--- src/rtl/vend_ctrl_multi_if.sv ---
// Vending controller bus: customer inputs, dispense/change outputs.
// The master drives coins and requests; the slave reports back.
interface vend_ctrl_multi_if #(
  parameter int N_ITEMS = 4,
  parameter int BAL_W   = 6
);
  localparam int SEL_W = $clog2(N_ITEMS);

  logic [1:0]         coin;
  logic [SEL_W-1:0]   select;
  logic               vend;
  logic               cancel;
  logic               restock;
  logic               dispense;
  logic [SEL_W-1:0]   item_out;
  logic [1:0]         change_coin;
  logic               coin_reject;
  logic [BAL_W-1:0]   balance;
  logic               busy;
  logic [N_ITEMS-1:0] sold_out;
  logic               err;

  modport master (
    output coin, select, vend, cancel, restock,
    input  dispense, item_out, change_coin,
    input  coin_reject, balance, busy, sold_out, err
  );

  modport slave (
    input  coin, select, vend, cancel, restock,
    output dispense, item_out, change_coin,
    output coin_reject, balance, busy, sold_out, err
  );
endinterface

--- src/rtl/vend_ctrl_multi.sv ---
// Multi-product vending controller: coin credit, per-item stock,
// greedy change payout (5/2/1) and idle-timeout refund.
module vend_ctrl_multi #(
  parameter int N_ITEMS     = 4,
  parameter int BAL_W       = 6,
  parameter int STOCK_W     = 3,
  parameter logic [N_ITEMS*BAL_W-1:0] PRICES =
    {6'd5, 6'd7, 6'd10, 6'd12},
  parameter int INIT_STOCK  = 2,
  parameter int TIMEOUT_CYC = 16
) (
  input logic clk,
  input logic reset,
  vend_ctrl_multi_if.slave bus
);
  localparam int SEL_W = $clog2(N_ITEMS);
  localparam int BW1   = BAL_W + 1;
  localparam logic [BW1-1:0] BAL_MAX =
    BW1'((1 << BAL_W) - 1);
  localparam logic [STOCK_W-1:0] STK0 =
    STOCK_W'(INIT_STOCK);
  localparam logic [15:0] TO_LAST =
    16'(TIMEOUT_CYC - 1);

  typedef enum logic [1:0] {
    IDLE, COLLECT, VEND, PAYOUT
  } state_t;

  state_t             r_state, w_state_n;
  logic [BAL_W-1:0]   r_bal, w_bal_n;
  logic [15:0]        r_tcnt, w_tcnt_n;
  logic [STOCK_W-1:0] r_stock [N_ITEMS];
  logic               r_disp, w_disp_n;
  logic [SEL_W-1:0]   r_item;
  logic [1:0]         r_chg, w_chg_n;
  logic               r_rej, w_rej_n;
  logic               r_err, w_err_n;
  logic               r_busy;
  logic               w_take, w_restock;
  logic [BAL_W-1:0]   w_price;
  logic [STOCK_W-1:0] w_stk_sel;
  logic [BW1-1:0]     w_sum;
  logic               w_ovf, w_can_buy;
  logic [1:0]         w_pay;
  logic [BAL_W-1:0]   w_bal_pay;
  logic [N_ITEMS-1:0] w_sold;

  function automatic logic [2:0] coin_val(
    input logic [1:0] c
  );
    unique case (c)
      2'b01:   return 3'd1;
      2'b10:   return 3'd2;
      2'b11:   return 3'd5;
      default: return 3'd0;
    endcase
  endfunction

  function automatic logic [1:0] greedy(
    input logic [BAL_W-1:0] b
  );
    if (b >= BAL_W'(5))      return 2'b11;
    else if (b >= BAL_W'(2)) return 2'b10;
    else if (b != '0)        return 2'b01;
    else                     return 2'b00;
  endfunction

  // Out-of-range select matches nothing: stock 0 forces a refusal.
  always_comb begin
    w_price   = '0;
    w_stk_sel = '0;
    for (int i = 0; i < N_ITEMS; i++) begin
      if (bus.select == SEL_W'(i)) begin
        w_price   = PRICES[i*BAL_W +: BAL_W];
        w_stk_sel = r_stock[i];
      end
    end
  end

  assign w_sum = {1'b0, r_bal}
               + BW1'(coin_val(bus.coin));
  assign w_ovf = w_sum > BAL_MAX;
  assign w_can_buy = (r_bal >= w_price)
                   && (w_stk_sel != '0);
  assign w_pay = greedy(r_bal);
  assign w_bal_pay = r_bal - BAL_W'(coin_val(w_pay));

  always_comb begin
    w_state_n = r_state;
    w_bal_n   = r_bal;
    w_tcnt_n  = r_tcnt;
    w_disp_n  = 1'b0;
    w_chg_n   = 2'b00;
    w_rej_n   = bus.coin != 2'b00;
    w_err_n   = 1'b0;
    w_take    = 1'b0;
    w_restock = 1'b0;
    unique case (r_state)
      IDLE: begin
        w_tcnt_n  = '0;
        w_restock = bus.restock;
        if (bus.vend) begin
          w_err_n = 1'b1;
        end else if (bus.coin != 2'b00 && !w_ovf) begin
          w_bal_n   = w_sum[BAL_W-1:0];
          w_state_n = COLLECT;
          w_rej_n   = 1'b0;
        end
      end
      COLLECT: begin
        w_tcnt_n = '0;
        if (bus.cancel) begin
          w_state_n = PAYOUT;
          w_chg_n   = w_pay;
          w_bal_n   = w_bal_pay;
        end else if (bus.vend) begin
          if (w_can_buy) begin
            w_state_n = VEND;
            w_disp_n  = 1'b1;
            w_bal_n   = r_bal - w_price;
            w_take    = 1'b1;
          end else begin
            w_err_n = 1'b1;
          end
        end else if (bus.coin != 2'b00) begin
          if (!w_ovf) begin
            w_bal_n = w_sum[BAL_W-1:0];
            w_rej_n = 1'b0;
          end
        end else if (r_tcnt == TO_LAST) begin
          w_state_n = PAYOUT;
          w_chg_n   = w_pay;
          w_bal_n   = w_bal_pay;
        end else begin
          w_tcnt_n = r_tcnt + 16'd1;
        end
      end
      VEND: begin
        w_tcnt_n = '0;
        if (r_bal != '0) begin
          w_state_n = PAYOUT;
          w_chg_n   = w_pay;
          w_bal_n   = w_bal_pay;
        end else begin
          w_state_n = IDLE;
        end
      end
      PAYOUT: begin
        w_tcnt_n = '0;
        // The coin that zeroes balance is shown while still in PAYOUT.
        if (r_bal == '0) begin
          w_state_n = IDLE;
        end else begin
          w_chg_n = w_pay;
          w_bal_n = w_bal_pay;
        end
      end
      default: w_state_n = IDLE;
    endcase
  end

  always_ff @(posedge clk or negedge reset) begin
    if (!reset) begin
      r_state <= IDLE;
      r_bal   <= '0;
      r_tcnt  <= '0;
      r_disp  <= 1'b0;
      r_item  <= '0;
      r_chg   <= 2'b00;
      r_rej   <= 1'b0;
      r_err   <= 1'b0;
      r_busy  <= 1'b0;
    end else begin
      r_state <= w_state_n;
      r_bal   <= w_bal_n;
      r_tcnt  <= w_tcnt_n;
      r_disp  <= w_disp_n;
      r_chg   <= w_chg_n;
      r_rej   <= w_rej_n;
      r_err   <= w_err_n;
      r_busy  <= (w_state_n == VEND)
              || (w_state_n == PAYOUT);
      if (w_take) r_item <= bus.select;
    end
  end

  always_ff @(posedge clk or negedge reset) begin
    if (!reset) begin
      for (int i = 0; i < N_ITEMS; i++)
        r_stock[i] <= STK0;
    end else begin
      for (int i = 0; i < N_ITEMS; i++) begin
        if (w_restock)
          r_stock[i] <= STK0;
        else if (w_take && bus.select == SEL_W'(i)
                 && r_stock[i] != '0)
          r_stock[i] <= r_stock[i] - STOCK_W'(1);
      end
    end
  end

  always_comb begin
    w_sold = '0;
    for (int i = 0; i < N_ITEMS; i++)
      w_sold[i] = r_stock[i] == '0;
  end

  assign bus.dispense    = r_disp;
  assign bus.item_out    = r_item;
  assign bus.change_coin = r_chg;
  assign bus.coin_reject = r_rej;
  assign bus.balance     = r_bal;
  assign bus.busy        = r_busy;
  assign bus.sold_out    = w_sold;
  assign bus.err         = r_err;
endmodule

--- src/flat_wrapper.sv ---
// flat-port wrapper written by rule: the top's interface ports become plain ports
module vend_ctrl_multi_flat 
#(
  parameter int N_ITEMS     = 4,
  parameter int BAL_W       = 6,
  parameter int STOCK_W     = 3,
  parameter logic [N_ITEMS*BAL_W-1:0] PRICES =
    {6'd5, 6'd7, 6'd10, 6'd12},
  parameter int INIT_STOCK  = 2,
  parameter int TIMEOUT_CYC = 16
)
  (clk, reset, bus_coin, bus_select, bus_vend, bus_cancel, bus_restock, bus_dispense, bus_item_out, bus_change_coin, bus_coin_reject, bus_balance, bus_busy, bus_sold_out, bus_err);
  vend_ctrl_multi_if #(.N_ITEMS(N_ITEMS), .BAL_W(BAL_W)) bus_i ();
  input logic clk;
  input logic reset;
  input wire logic [$bits(bus_i.coin)-1:0] bus_coin;
  input wire logic [$bits(bus_i.select)-1:0] bus_select;
  input wire logic [$bits(bus_i.vend)-1:0] bus_vend;
  input wire logic [$bits(bus_i.cancel)-1:0] bus_cancel;
  input wire logic [$bits(bus_i.restock)-1:0] bus_restock;
  output wire logic [$bits(bus_i.dispense)-1:0] bus_dispense;
  output wire logic [$bits(bus_i.item_out)-1:0] bus_item_out;
  output wire logic [$bits(bus_i.change_coin)-1:0] bus_change_coin;
  output wire logic [$bits(bus_i.coin_reject)-1:0] bus_coin_reject;
  output wire logic [$bits(bus_i.balance)-1:0] bus_balance;
  output wire logic [$bits(bus_i.busy)-1:0] bus_busy;
  output wire logic [$bits(bus_i.sold_out)-1:0] bus_sold_out;
  output wire logic [$bits(bus_i.err)-1:0] bus_err;
  assign bus_i.coin = bus_coin;
  assign bus_i.select = bus_select;
  assign bus_i.vend = bus_vend;
  assign bus_i.cancel = bus_cancel;
  assign bus_i.restock = bus_restock;
  assign bus_dispense = bus_i.dispense;
  assign bus_item_out = bus_i.item_out;
  assign bus_change_coin = bus_i.change_coin;
  assign bus_coin_reject = bus_i.coin_reject;
  assign bus_balance = bus_i.balance;
  assign bus_busy = bus_i.busy;
  assign bus_sold_out = bus_i.sold_out;
  assign bus_err = bus_i.err;
  vend_ctrl_multi #(.N_ITEMS(N_ITEMS), .BAL_W(BAL_W), .STOCK_W(STOCK_W), .PRICES(PRICES), .INIT_STOCK(INIT_STOCK), .TIMEOUT_CYC(TIMEOUT_CYC)) u_core (.clk(clk), .reset(reset), .bus(bus_i));
endmodule
--- config.mk ---
export PLATFORM = ihp-sg13g2
export DESIGN_NAME = vend_ctrl_multi_flat
export DESIGN_NICKNAME = d
export VERILOG_FILES = /design/src/rtl/vend_ctrl_multi_if.sv /design/src/rtl/vend_ctrl_multi.sv /design/src/flat_wrapper.sv
export SDC_FILE = /design/constraint.sdc
export NUM_CORES = 1
export LEC_CHECK = 0
export BUFFER_PORTS_ARGS = -buffer_cell sg13g2_buf_2
export CORE_MARGIN = 24
export CORE_UTILIZATION = 30
export CTS_BUF_LIST = sg13g2_buf_2 sg13g2_buf_4 sg13g2_buf_8
export DETAILED_ROUTE_END_ITERATION = 16
export SLEW_MARGIN = 20
export SYNTH_ARGS = -nofsm -noshare
export SYNTH_HDL_FRONTEND = slang
export SYNTH_SLANG_ARGS = --single-unit
--- constraint.sdc ---
create_clock -name clk -period 4 [get_ports clk]
set_input_delay 0.2 -clock clk [delete_from_list [all_inputs] [get_ports clk]]
set_output_delay 0.2 -clock clk [all_outputs]
set_load 0.03 [all_outputs]
==> reports/results.md, run 1 <==
| Quantity | Value |
|---|---|
| Outcome | completed |
| Worst setup endpoint | u_core.bus.balance[4]$_DFFE_PN0P_ |
| CP max stage delay | 0.23 ns |
| Critical path startpoint category | register |
| Critical path capture point type | register |
| Max-Slew Margin vs Limit | 0.8194 |
| Routed wire length per instance | 25.34 um |
| Mux cell area share after synthesis | 0.01620 |
| Yosys top cell by area | dfrbpq_1 |
| Yosys reg bits | 43 |
| Area enclosed by the die boundary | 30010 um^2 |
| Number of H-tree levels | 3 |
| Routed wire length | 8971 um |
| Highest net fanout along the worst path | 7 |
| Most frequent cells in the layout | dfrbpq_1 (43), nor2_1 (38), nand2_1 (31), buf_2 (26), o21ai_1 (22) |
| Detail Placement HPWL | 7001 um |
| Post-route fraction of the period consumed by the critical path | 0.4784 |
| Area delta synth->final | 7.906% |
| CTS clock-pin slew for the worst setup and hold paths | 0.06 ns |
| Area share of xor/xnor cells in the synthesized design | 0.07713 |
| Later-pin clock latency in the skew report | 0.24 ns |
| Cell count after synthesis | 306 |
| Main combinational cell family by area after synthesis | simple AND/OR/NAND/NOR gates |
| Fraction of post-synthesis cell area in the top cell type by area | 0.4478 |
| Clock tree from TritonCTS | built |
| Number of nets with antenna violations after detailed routing | 0 |
| Hold-fix buffer count after cts | 0 |
| Post-Synthesis Net Count | 315 |
| Residual DRC count | 0 |
| Slowest cell on the critical path | a221oi_1 |
| Placeable core area | 15100 um^2 |
| Number of iterations in the first detailed-routing pass | 4 |
| Die width | 173.2 um |
| Leading cell type in the layout, fill and taps excluded | dfrbpq_1 |
| Sequential cell area | 2107 um^2 |
| Starting density of the core | 0.3117 |
| Logic depth of the worst path, buffers included | 10 |
| Count of buffer and inverter cells on the critical path | 3 |
| Port Buffers | 26 |
| Power after layout | 1.406 mW |
| Netlist area before placement | 4705 um^2 |
| Post-DR vias/cell | 6.449 |
| Least-Margin Pin Slew | 0.4528 ns |
| Worst reg2reg setup slack | 2.09 ns |
| Data arrival, critical path | 2.02 ns |
| Final sum of negative setup slack | 0 ns |
| Clock Skews | 0.01223 ns |
| Largest cells by area after synthesis | dfrbpq_1 (45%), nor2_1 (5.9%), nand2_1 (4.8%), xnor2_1 (4.3%), o21ai_1 (4.2%) |
| Origin of the critical flop-to-flop path | u_core.bus.balance[1]$_DFFE_PN0P_ |
| Vias in the first global route | 2354 |
| GR Overflow Total | 0 |
| Critical path, cell by cell | buf_1 -> buf_1 -> a21oi_1 -> or3_2 -> and3_1 -> a221oi_1 -> nand3_1 -> buf_1 -> nor3_2 -> xor2_1 |
| Post-CTS sizing | 0 |
| Total number of nets in the final design | 360 |
| Share of synthesized cell area in and, or, nand and nor gates | 0.2943 |
| Fillers | 1010 |
| Final hold violations | 0 |
| Root buffer cell | buf_4 |
| Routed via count | 2283 |
| Worst Path Class, Setup | register to register |
| Footprint of the multi-input gates | 2353 um^2 |
| HP Class | primary input to async pin |
| Maximum count of clock buffers along a single path | 2 |
| Drt first-iter violations | 107 |
| Antenna diode count | 0 |
| Crit path launch | u_core.bus.balance[1]$_DFFE_PN0P_ |
| Worst VDD drop | 2.106 mV |
| Synth Area per Inst | 15.37 um^2 |
| Num tapcells | 0 |
| Register area share after synthesis | 0.4478 |
| Pin count of the biggest net entering global routing | 9 |
| Total I/O pin count | 27 |
| Power density of the placed cells | 276.9 nW/um^2 |
| Final core utilization | 0.3363 |
| Most Frequent Cell on Critical Path | buf_1 |
| Setup repair after global routing missed its margin | no |
| Die height | 173.2 um |
| Number of pins with negative max-slew slack in the final report | 0 |
| Number of library cell types mapped by synthesis | 35 |
| Logic depth of the worst register-to-register path | 10 |
| Number of setup buffers added after CTS | 0 |
| Cell row count | 32 |
| Fin crit period | 1.914 ns |
| Final-report setup violation count | 0 |
| Reg-to-reg endpoint | u_core.bus.balance[4]$_DFFE_PN0P_ |
| Count of yosys warnings during synthesis | 1 |
| LEAKAGE | 640.6 nW |
| Fmax achieved | 522.6 MHz |
| Number of antenna violations at the first check in global routing | 0 |
| Max-cap check violation count | 0 |
| Wire length of the first global-routing pass | 14410 um |
| Sinks on Clock Net | 43 |
| GRT Resource Usage Total | 0.04095 |
| Total clock buffers created by CTS | 9 |
| Final estimated routing congestion in global placement | 0.4755 |
| Area fraction in compound gates after synthesis | 0.1126 |
| Layout cell share with drive strength beyond 1 | 0.1243 |
| CP top delay family | simple AND/OR/NAND/NOR gates |
| Data required time of the worst path | 4.11 ns |
| Number of max-fanout violations in the final report | 0 |
## final cells by class
type                    count  share of cell area
clock buffers               9             0.02573
clock inverters             5            0.005361
inverters                  13             0.01394
multi-input cells         237              0.4635
flip-flops and latches     43              0.4149
repair buffers             47             0.07648
## cell usage after synthesis
cell,number
a22oi_1,4
nor2_1,38
nor3_1,16
nand4_1,7
xor2_1,11
or3_1,1
or4_1,1
a21o_1,3
a221oi_1,8
nand3_1,15
and4_2,2
dfrbpq_1,43
a21oi_1,13
and4_1,1
or2_1,2
o21ai_1,22
or2_2,1
inv_1,13
xnor2_1,14
buf_1,5
a21oi_2,1
nand3b_1,1
buf_4,4
mux2_1,2
buf_8,3
mux2_2,2
nand2_1,31
nor4_1,6
nor2b_1,11
nor3_2,2
and2_1,9
or3_2,1
and3_1,2
nand2b_1,10
buf_2,1
## per-stage QoR
stage	area [um^2]	std cells	hold WS [ns]	setup WS, ns
detailed placement	4919	340	0.2639	2.138
CTS	5077	354	0.1463	2.110
global route	5077	354	0.1289	1.930
floorplan	4705	306	0.2487	2.497
finish	5077	354	0.1477	2.086
global placement	4919	340	0.2578	2.221
## kinds of logic after synthesis
kind of cell              Yosys count
and+or+nand+nor                   157
AOI/OAI and AO/OA                  51
DFF                                43
buffers and inverters              26
xor gates and xnor gates           25
muxes                               4
## sequential cells by signal (all words and copies together), names as in the netlist
register / count
u_core.bus.balance: 6
u_core.bus.busy: 1
u_core.bus.change_coin: 2
u_core.bus.coin_reject: 1
u_core.bus.dispense: 1
u_core.bus.err: 1
u_core.bus.item_out: 2
u_core.r_state: 1
u_core.r_stock: 12
u_core.r_tcnt: 16
## worst min-delay path by stage
| stage | from | end | slack, ns | depth (start not counted) |
|---|---|---|---|---|
| global route | reset | u_core.r_stock[8]$_DFFE_PN0P_ | 0.13 | 1 |
| detailed placement | u_core.r_stock[2]$_DFFE_PN0P_ | u_core.r_stock[2]$_DFFE_PN0P_ | 0.26 | 2 |
| CTS | reset | u_core.r_stock[8]$_DFFE_PN0P_ | 0.15 | 1 |
| floorplan | u_core.r_stock[2]$_DFFE_PN0P_ | u_core.r_stock[2]$_DFFE_PN0P_ | 0.25 | 2 |
| finish | reset | u_core.r_stock[8]$_DFFE_PN0P_ | 0.15 | 1 |
| global placement | u_core.r_stock[2]$_DFFE_PN0P_ | u_core.r_stock[2]$_DFFE_PN0P_ | 0.26 | 2 |
## per-layer routing
layer   vias up  wire, um  GRT usage
Metal1     1180         -          -
Metal2     1062      4626     0.1000
Metal3       41      4100    0.06642
Metal4        0       243   0.001019
Metal5        -         0          0
## power breakdown
part / switching [mW] / internal (mW) / total, mW
combinational: 0.287 / 0.178 / 0.466
sequential: 0.0482 / 0.700 / 0.749
clock: 0.104 / 0.0866 / 0.192
Power figures use the tool's default switching activity.
==> run 2: changes to the inputs <==
clock period = 1.55 ns   (was 4 ns; I/O delays follow)
==> run 2 against run 1 <==
Clock-buffer cell count did not move. Combinational power rose to 2.7 times the previous value. Fmax rose by 32%. First-iteration DRC count rose by 3.7%. Cell count rose by 4.5%. Highest routed layer is now Metal5.
==> reports/results.md, run 2 (same netlist as run 1, synthesis figures left out) <==
| Quantity | Value | Delta |
|---|---|---|
| Wire length on Metal2 | 4662 um | was 4626 um |
| Most frequent cells in the layout | dfrbpq_1 (42), nor2_1 (37), buf_1 (33), nand2_1 (31), buf_2 (28) | was dfrbpq_1 (43), nor2_1 (38), nand2_1 (31), buf_2 (26), o21ai_1 (22) |
| Most flops, register | u_core.r_tcnt | unchanged |
| Final estimated routing congestion in global placement | 0.4726 | was 0.4755 |
| Power after layout | 3.691 mW | was 1.406 mW |
| Post-DR vias/cell | 6.235 | was 6.449 |
| Final Instance Count excl. Fillers | 370 | was 354 |
| Pin count of the biggest net entering global routing | 9 | unchanged |
| Data required time of the worst path | 1.66 ns | was 4.11 ns |
| Final-report setup violation count | 0 | unchanged |
| Later-pin clock latency in the skew report | 0.24 ns | about the same |
| Worst Slack Setup Final | 0.1011 ns | was 2.086 ns |
| Number of nets with antenna violations after detailed routing | 0 | unchanged |
| Total clock buffers created by CTS | 9 | unchanged |
| Total I/O pin count | 27 | unchanged |
| Worst Path Class, Setup | register to register | unchanged |
| Placement-stage cell area | 5024 um^2 | was 4919 um^2 |
| GR Overflow Total | 0 | unchanged |
| Post-layout instance area | 5229 um^2 | was 5077 um^2 |
| Detail Placement HPWL | 7052 um | was 7001 um |
| Least-Margin Pin Slew | 0.2409 ns | was 0.4528 ns |
| CTS clock-pin slew for the worst setup and hold paths | 0.05 ns | was 0.06 ns |
| Number of placed instances with taps included | 352 | was 340 |
| Placeable core area | 15100 um^2 | unchanged |
| Max-cap check violation count | 0 | unchanged |
| Power density of the placed cells | 705.9 nW/um^2 | was 276.9 nW/um^2 |
| Area delta synth->final | 11.15% | was 7.906% |
| Area enclosed by the die boundary | 30010 um^2 | unchanged |
| Residual DRC count | 0 | unchanged |
| Starting density of the core | 0.3117 | unchanged |
| Wire length of the first global-routing pass | 14420 um | was 14410 um |
| Critical path startpoint category | register | unchanged |
| Critical path capture point type | register | unchanged |
| Vias in the first global route | 2308 | was 2354 |
| Sum of Metal4 wire segment lengths after detailed routing | 120 um | was 243 um |
| CP max stage delay | 0.24 ns | was 0.23 ns |
| Final sum of negative setup slack | 0 ns | unchanged |
| Outcome | completed | unchanged |
| Number of antenna violations at the first check in global routing | 0 | unchanged |
| Number of pins with negative max-slew slack in the final report | 0 | unchanged |
| Routed wire length on Metal3 | 4161 um | was 4100 um |
| Maximum count of clock buffers along a single path | 2 | unchanged |
| Data arrival, critical path | 1.56 ns | was 2.02 ns |
| Layout cell share with drive strength beyond 1 | 0.1378 | was 0.1243 |
| Die width | 173.2 um | unchanged |
| Post-route fraction of the period consumed by the critical path | 0.9348 | was 0.4784 |
| Number of iterations in the first detailed-routing pass | 4 | unchanged |
| Number of max-fanout violations in the final report | 0 | unchanged |
| Routed via count | 2307 | was 2283 |
| Total number of nets in the final design | 376 | was 360 |
| Number of H-tree levels | 3 | unchanged |
| Die height | 173.2 um | unchanged |
| Final worst hold slack | 0.06049 ns | was 0.1477 ns |
| Routed wire length per instance | 24.29 um | was 25.34 um |
| Root buffer cell | buf_4 | unchanged |
| Fillers | 989 | was 1010 |
| Slowest cell on the critical path | dfrbpq_2 | was a221oi_1 |
| LEAKAGE | 636.5 nW | was 640.6 nW |
| Fin crit period | 1.449 ns | was 1.914 ns |
| Routed wire length | 8987 um | was 8971 um |
| HP Class | primary input to async pin | unchanged |
| Largest register FFs | 16 | unchanged |
| Leading cell type in the layout, fill and taps excluded | dfrbpq_1 | unchanged |
| Fmax achieved | 690.2 MHz | was 522.6 MHz |
| Max-Slew Margin vs Limit | 0.9039 | was 0.8194 |
| Most Frequent Cell on Critical Path | buf_1 | unchanged |
| Clock Skews | 0.01183 ns | was 0.01223 ns |
| Worst VDD drop | 9.081 mV | was 2.106 mV |
| Highest net fanout along the worst path | 8 | was 7 |
| Final core utilization | 0.3464 | was 0.3363 |
| GRT Resource Usage Total | 0.04108 | was 0.04095 |
| Num tapcells | 0 | unchanged |
| Sinks on Clock Net | 43 | unchanged |
| Antenna diode count | 0 | unchanged |
| Post-Place Setup Slack | 0.06494 ns | was 2.138 ns |
| Drt first-iter violations | 111 | was 107 |
| Port Buffers | 26 | unchanged |
| Cell row count | 32 | unchanged |
| Final hold violations | 0 | unchanged |
| Clock tree from TritonCTS | built | unchanged |
| Critical path, cell by cell | buf_1 -> and4_2 -> a221oi_1 -> buf_2 -> buf_1 -> buf_1 -> nor2_1 -> or3_1 -> nand4_1 -> a22oi_1 | was buf_1 -> buf_1 -> a21oi_1 -> or3_2 -> and3_1 -> a221oi_1 -> nand3_1 -> buf_1 -> nor3_2 -> xor2_1 |
[run 2: path summary, 6_finish.rpt]
check / from / endpoint / slack (ns) / depth (start not counted)
max: u_core.bus.balance[0]$_DFFE_PN0P_ / u_core.bus.balance[5]$_DFFE_PN0P_ / 0.10 / 10
min: reset / u_core.r_stock[5]$_DFFE_PN0P_ / 0.06 / 1
max reg2reg: u_core.bus.balance[0]$_DFFE_PN0P_ / u_core.bus.balance[5]$_DFFE_PN0P_ / 0.10 / 10
min reg2reg: u_core.r_stock[2]$_DFFE_PN0P_ / u_core.r_stock[2]$_DFFE_PN0P_ / 0.27 / 2
max in group asynchronous: reset / u_core.r_tcnt[6]$_DFF_PN0_ / 0.97 / 3
min in group clk: bus_vend / u_core.bus.busy$_DFF_PN0_ / 0.08 / 3
[run 2: area by class of cell]
class                      count  area, um^2  area share
clock buffer                   9       130.6     0.02498
clock inverter                 5       27.22    0.005205
inverter                      13       70.76     0.01353
multi-input combinational    237        2361      0.4514
sequential                    43        2108      0.4032
timing repair buffer          63       531.6      0.1017
[run 2: where the power goes]
| group | internal, mW | switching [mW] |
|---|---|---|
| sequential | 1.81 | 0.142 |
| clock | 0.224 | 0.274 |
| combinational | 0.505 | 0.735 |
| total | 2.54 | 1.15 |
[run 2: routing by layer]
metal	global-route usage	share of wire	vias up
Metal1	-	-	1213
Metal2	0.09799	0.52	1051
Metal3	0.06926	0.46	39
Metal4	0	0.013	4
Metal5	0	0.0047	-
[run 2: what timing repair did]
item                                   CTS  global route
setup buffers                            0             4
endpoints found under the hold margin    0             0
gates resized for setup                  0             3
setup endpoints to repair                0            11
hold buffers                             0             0
[run 2: worst max-delay path, delay by kind of cell (launching register included)]
kind	cells	cell delay [ns]
AO/OA/AOI/OAI	2	0.14
AND/OR/NAND/NOR	4	0.55
buffers and inverters	4	0.40
flip-flops	1	0.24
==> run 3: changes to the inputs <==
CORE_UTILIZATION = 55   (was 30)
PLACE_DENSITY_LB_ADDON = 0.2   (was default)
==> run 3 against run 2 <==
Fmax decreased by 2.4%. Power decreased by 1.3%. Routed wire length decreased by 5.3%. Core utilization increased by 30 points. Die area decreased by 34%. Global-route usage increased by 2.0 points. Sequential power about the same. Non-clock buffer count unchanged. Setup slack got worse by 0.036 ns. Clock power decreased by 5.2%. Clock-buffer cell count unchanged. Sequential share of layout area increased by 0.13 points.
==> reports/results.md, run 3 (same netlist as run 1, synthesis figures left out) <==
| Quantity | Value | Delta |
|---|---|---|
| Outcome | completed | unchanged |
| Total I/O pin count | 27 | unchanged |
| Slowest cell on the critical path | dfrbpq_1 | was dfrbpq_2 |
| Area delta synth->final | 10.68% | was 11.15% |
| Clock tree from TritonCTS | built | unchanged |
| Layout cell share with drive strength beyond 1 | 0.1324 | was 0.1378 |
| Fin crit period | 1.485 ns | was 1.449 ns |
| Root buffer cell | buf_4 | unchanged |
| Num tapcells | 0 | unchanged |
| Number of placed instances with taps included | 355 | was 352 |
| Later-pin clock latency in the skew report | 0.23 ns | was 0.24 ns |
| Maximum count of clock buffers along a single path | 2 | unchanged |
| Wire length on Metal2 | 4108 um | was 4662 um |
| Metal3 capacity usage during global routing | 0.1065 | was 0.06926 |
| Final hold violations | 0 | unchanged |
| Cell row count | 23 | was 32 |
| Final-report setup violation count | 0 | unchanged |
| Footprint of the multi-input gates | 2353 um^2 | was 2361 um^2 |
| HP Class | primary input to async pin | unchanged |
| Most flops, register | u_core.r_tcnt | unchanged |
| Drt first-iter violations | 133 | was 111 |
| Vias in the first global route | 2342 | was 2308 |
| LEAKAGE | 201.0 nW | was 636.5 nW |
| Placeable core area | 8012 um^2 | was 15100 um^2 |
| Post-Place Setup Slack | 0.01739 ns | was 0.06494 ns |
| Max-Slew Margin vs Limit | 0.9089 | was 0.9039 |
| Number of pins with negative max-slew slack in the final report | 0 | unchanged |
| GR Overflow Total | 0 | unchanged |
| Die width | 140.5 um | was 173.2 um |
| Worst Slack Setup Final | 0.06474 ns | was 0.1011 ns |
| CTS clock-pin slew for the worst setup and hold paths | 0.05 ns | about the same |
| Metal4 track utilization from global routing | 0 | unchanged |
| Critical path, cell by cell | a21oi_1 -> or3_2 -> and3_1 -> a221oi_1 -> nand3_1 -> buf_4 -> nor3_2 -> xor2_1 | was buf_1 -> and4_2 -> a221oi_1 -> buf_2 -> buf_1 -> buf_1 -> nor2_1 -> or3_1 -> nand4_1 -> a22oi_1 |
| Sequential cell area | 2107 um^2 | was 2108 um^2 |
| Number of nets with antenna violations after detailed routing | 0 | unchanged |
| Most frequent cells in the layout | dfrbpq_1 (43), nor2_1 (38), buf_1 (32), nand2_1 (31), buf_2 (30) | was dfrbpq_1 (42), nor2_1 (37), buf_1 (33), nand2_1 (31), buf_2 (28) |
| Sum of Metal4 wire segment lengths after detailed routing | 291 um | was 120 um |
| Post-layout instance area | 5207 um^2 | was 5229 um^2 |
| Least-Margin Pin Slew | 0.2283 ns | was 0.2409 ns |
| Placement-stage cell area | 5033 um^2 | was 5024 um^2 |
| Total number of nets in the final design | 376 | unchanged |
| Fillers | 405 | was 989 |
| Port Buffers | 26 | unchanged |
| Routed via count | 2283 | was 2307 |
| Number of H-tree levels | 3 | unchanged |
| Final core utilization | 0.6499 | was 0.3464 |
| Highest net fanout along the worst path | 8 | unchanged |
| Worst Path Class, Setup | register to register | unchanged |
| Starting density of the core | 0.5872 | was 0.3117 |
| Max-cap check violation count | 0 | unchanged |
| Data arrival, critical path | 1.59 ns | was 1.56 ns |
| CP max stage delay | 0.26 ns | was 0.24 ns |
| Die height | 140.5 um | was 173.2 um |
| Post-route fraction of the period consumed by the critical path | 0.9582 | was 0.9348 |
| Critical path capture point type | register | unchanged |
| Final Instance Count excl. Fillers | 370 | unchanged |
| GRT Resource Usage Total | 0.06117 | was 0.04108 |
| Worst VDD drop | 9.225 mV | was 9.081 mV |
| Total clock buffers created by CTS | 9 | unchanged |
| Routed wire length per instance | 23.00 um | was 24.29 um |
| Routed wire length on Metal3 | 4109 um | was 4161 um |
| Largest register FFs | 16 | unchanged |
| Post-DR vias/cell | 6.170 | was 6.235 |
| Number of max-fanout violations in the final report | 0 | unchanged |
| Sinks on Clock Net | 43 | unchanged |
| Antenna diode count | 0 | unchanged |
| Final estimated routing congestion in global placement | 0.4978 | was 0.4726 |
| Fmax achieved | 673.3 MHz | was 690.2 MHz |
| Routed wire length | 8511 um | was 8987 um |
| Clock Skews | 0.006034 ns | was 0.01183 ns |
| Metal2 Usage GRT | 0.1418 | was 0.09799 |
| Most used routing layer | Metal2 | unchanged |
| Leading cell type in the layout, fill and taps excluded | dfrbpq_1 | unchanged |
| Power density of the placed cells | 699.8 nW/um^2 | was 705.9 nW/um^2 |
| Residual DRC count | 0 | unchanged |
| Detail Placement HPWL | 6905 um | was 7052 um |
| Pin count of the biggest net entering global routing | 9 | unchanged |
| Critical path startpoint category | register | unchanged |
| Area enclosed by the die boundary | 19740 um^2 | was 30010 um^2 |
| Number of iterations in the first detailed-routing pass | 4 | unchanged |
| Wire length of the first global-routing pass | 13720 um | was 14420 um |
| Data required time of the worst path | 1.65 ns | was 1.66 ns |
| Number of antenna violations at the first check in global routing | 0 | unchanged |
| Setup repair after global routing missed its margin | no |  |
| Final sum of negative setup slack | 0 ns | unchanged |
==> run 3: cell types whose count changed in the layout (fill, tap and decap cells not counted) <==
| cell | previous run | this run |
|---|---|---|
| buf_2 | 28 | 30 |
| dfrbpq_2 | 1 | 0 |
| nor2b_1 | 10 | 11 |
| dfrbpq_1 | 42 | 43 |
| nor2_2 | 1 | 0 |
| nor2_1 | 37 | 38 |
| nor2b_2 | 1 | 0 |
| buf_1 | 33 | 32 |
| buf_8 | 1 | 0 |
==> run 3: critical path, delay by kind of cell (launching register included) <==
kind,cells,cell delay [ns]
AO/OA/AOI/OAI,2,0.31
XOR/XNOR,1,0.11
buffers and inverters,1,0.12
flip-flops,1,0.26
AND/OR/NAND/NOR,4,0.56
==> run 3: cell type report <==
class                      count  share of cell area
sequential                    43              0.4045
inverter                      13             0.01359
clock inverter                 5            0.005226
multi-input combinational    237              0.4519
timing repair buffer          63             0.09965
clock buffer                   9             0.02509
==> run 3: path summary, 6_finish.rpt <==
check | slack (ns) | to | start | cells after the start
min reg2reg | 0.28 | u_core.r_stock[2]$_DFFE_PN0P_ | u_core.r_stock[2]$_DFFE_PN0P_ | 2
min | 0.10 | u_core.bus.balance[1]$_DFFE_PN0P_ | reset | 1
max reg2reg | 0.06 | u_core.bus.balance[4]$_DFFE_PN0P_ | u_core.bus.balance[1]$_DFFE_PN0P_ | 8
max in group asynchronous | 1.03 | u_core.r_stock[4]$_DFFE_PN1P_ | reset | 3
min in group clk | 0.11 | u_core.bus.busy$_DFF_PN0_ | bus_vend | 3
max | 0.06 | u_core.bus.balance[4]$_DFFE_PN0P_ | u_core.bus.balance[1]$_DFFE_PN0P_ | 8
==> run 3: per-layer routing <==
metal   vias up  share of wire
Metal5        -              0
Metal4        2          0.034
Metal3       57           0.48
Metal2     1009           0.48
Metal1     1215              -
==> run 3: report_power, final <==
| group | switching, mW | internal, mW |
|---|---|---|
| Clock | 0.249 | 0.223 |
| Sequential | 0.132 | 1.81 |
| Combinational | 0.737 | 0.495 |
| Total | 1.12 | 2.53 |
==> run 3: metrics by stage <==
| step | hold slack (ns) | power [mW] |
|---|---|---|
| after CTS | 0.09067 | 3.648 |
| after detailed placement | 0.2614 | 3.170 |
| after global routing | 0.08339 | 3.852 |
| after global placement | 0.2594 | 3.147 |
| after floorplan | 0.1745 | 2.840 |
| final | 0.1004 | 3.644 |
==> run 3: repair_timing <==
action / CTS / global route
setup endpoints to repair: 0 / 8
resized for setup: 0 / 0
setup buffers: 0 / 2
hold buffers: 0 / 0
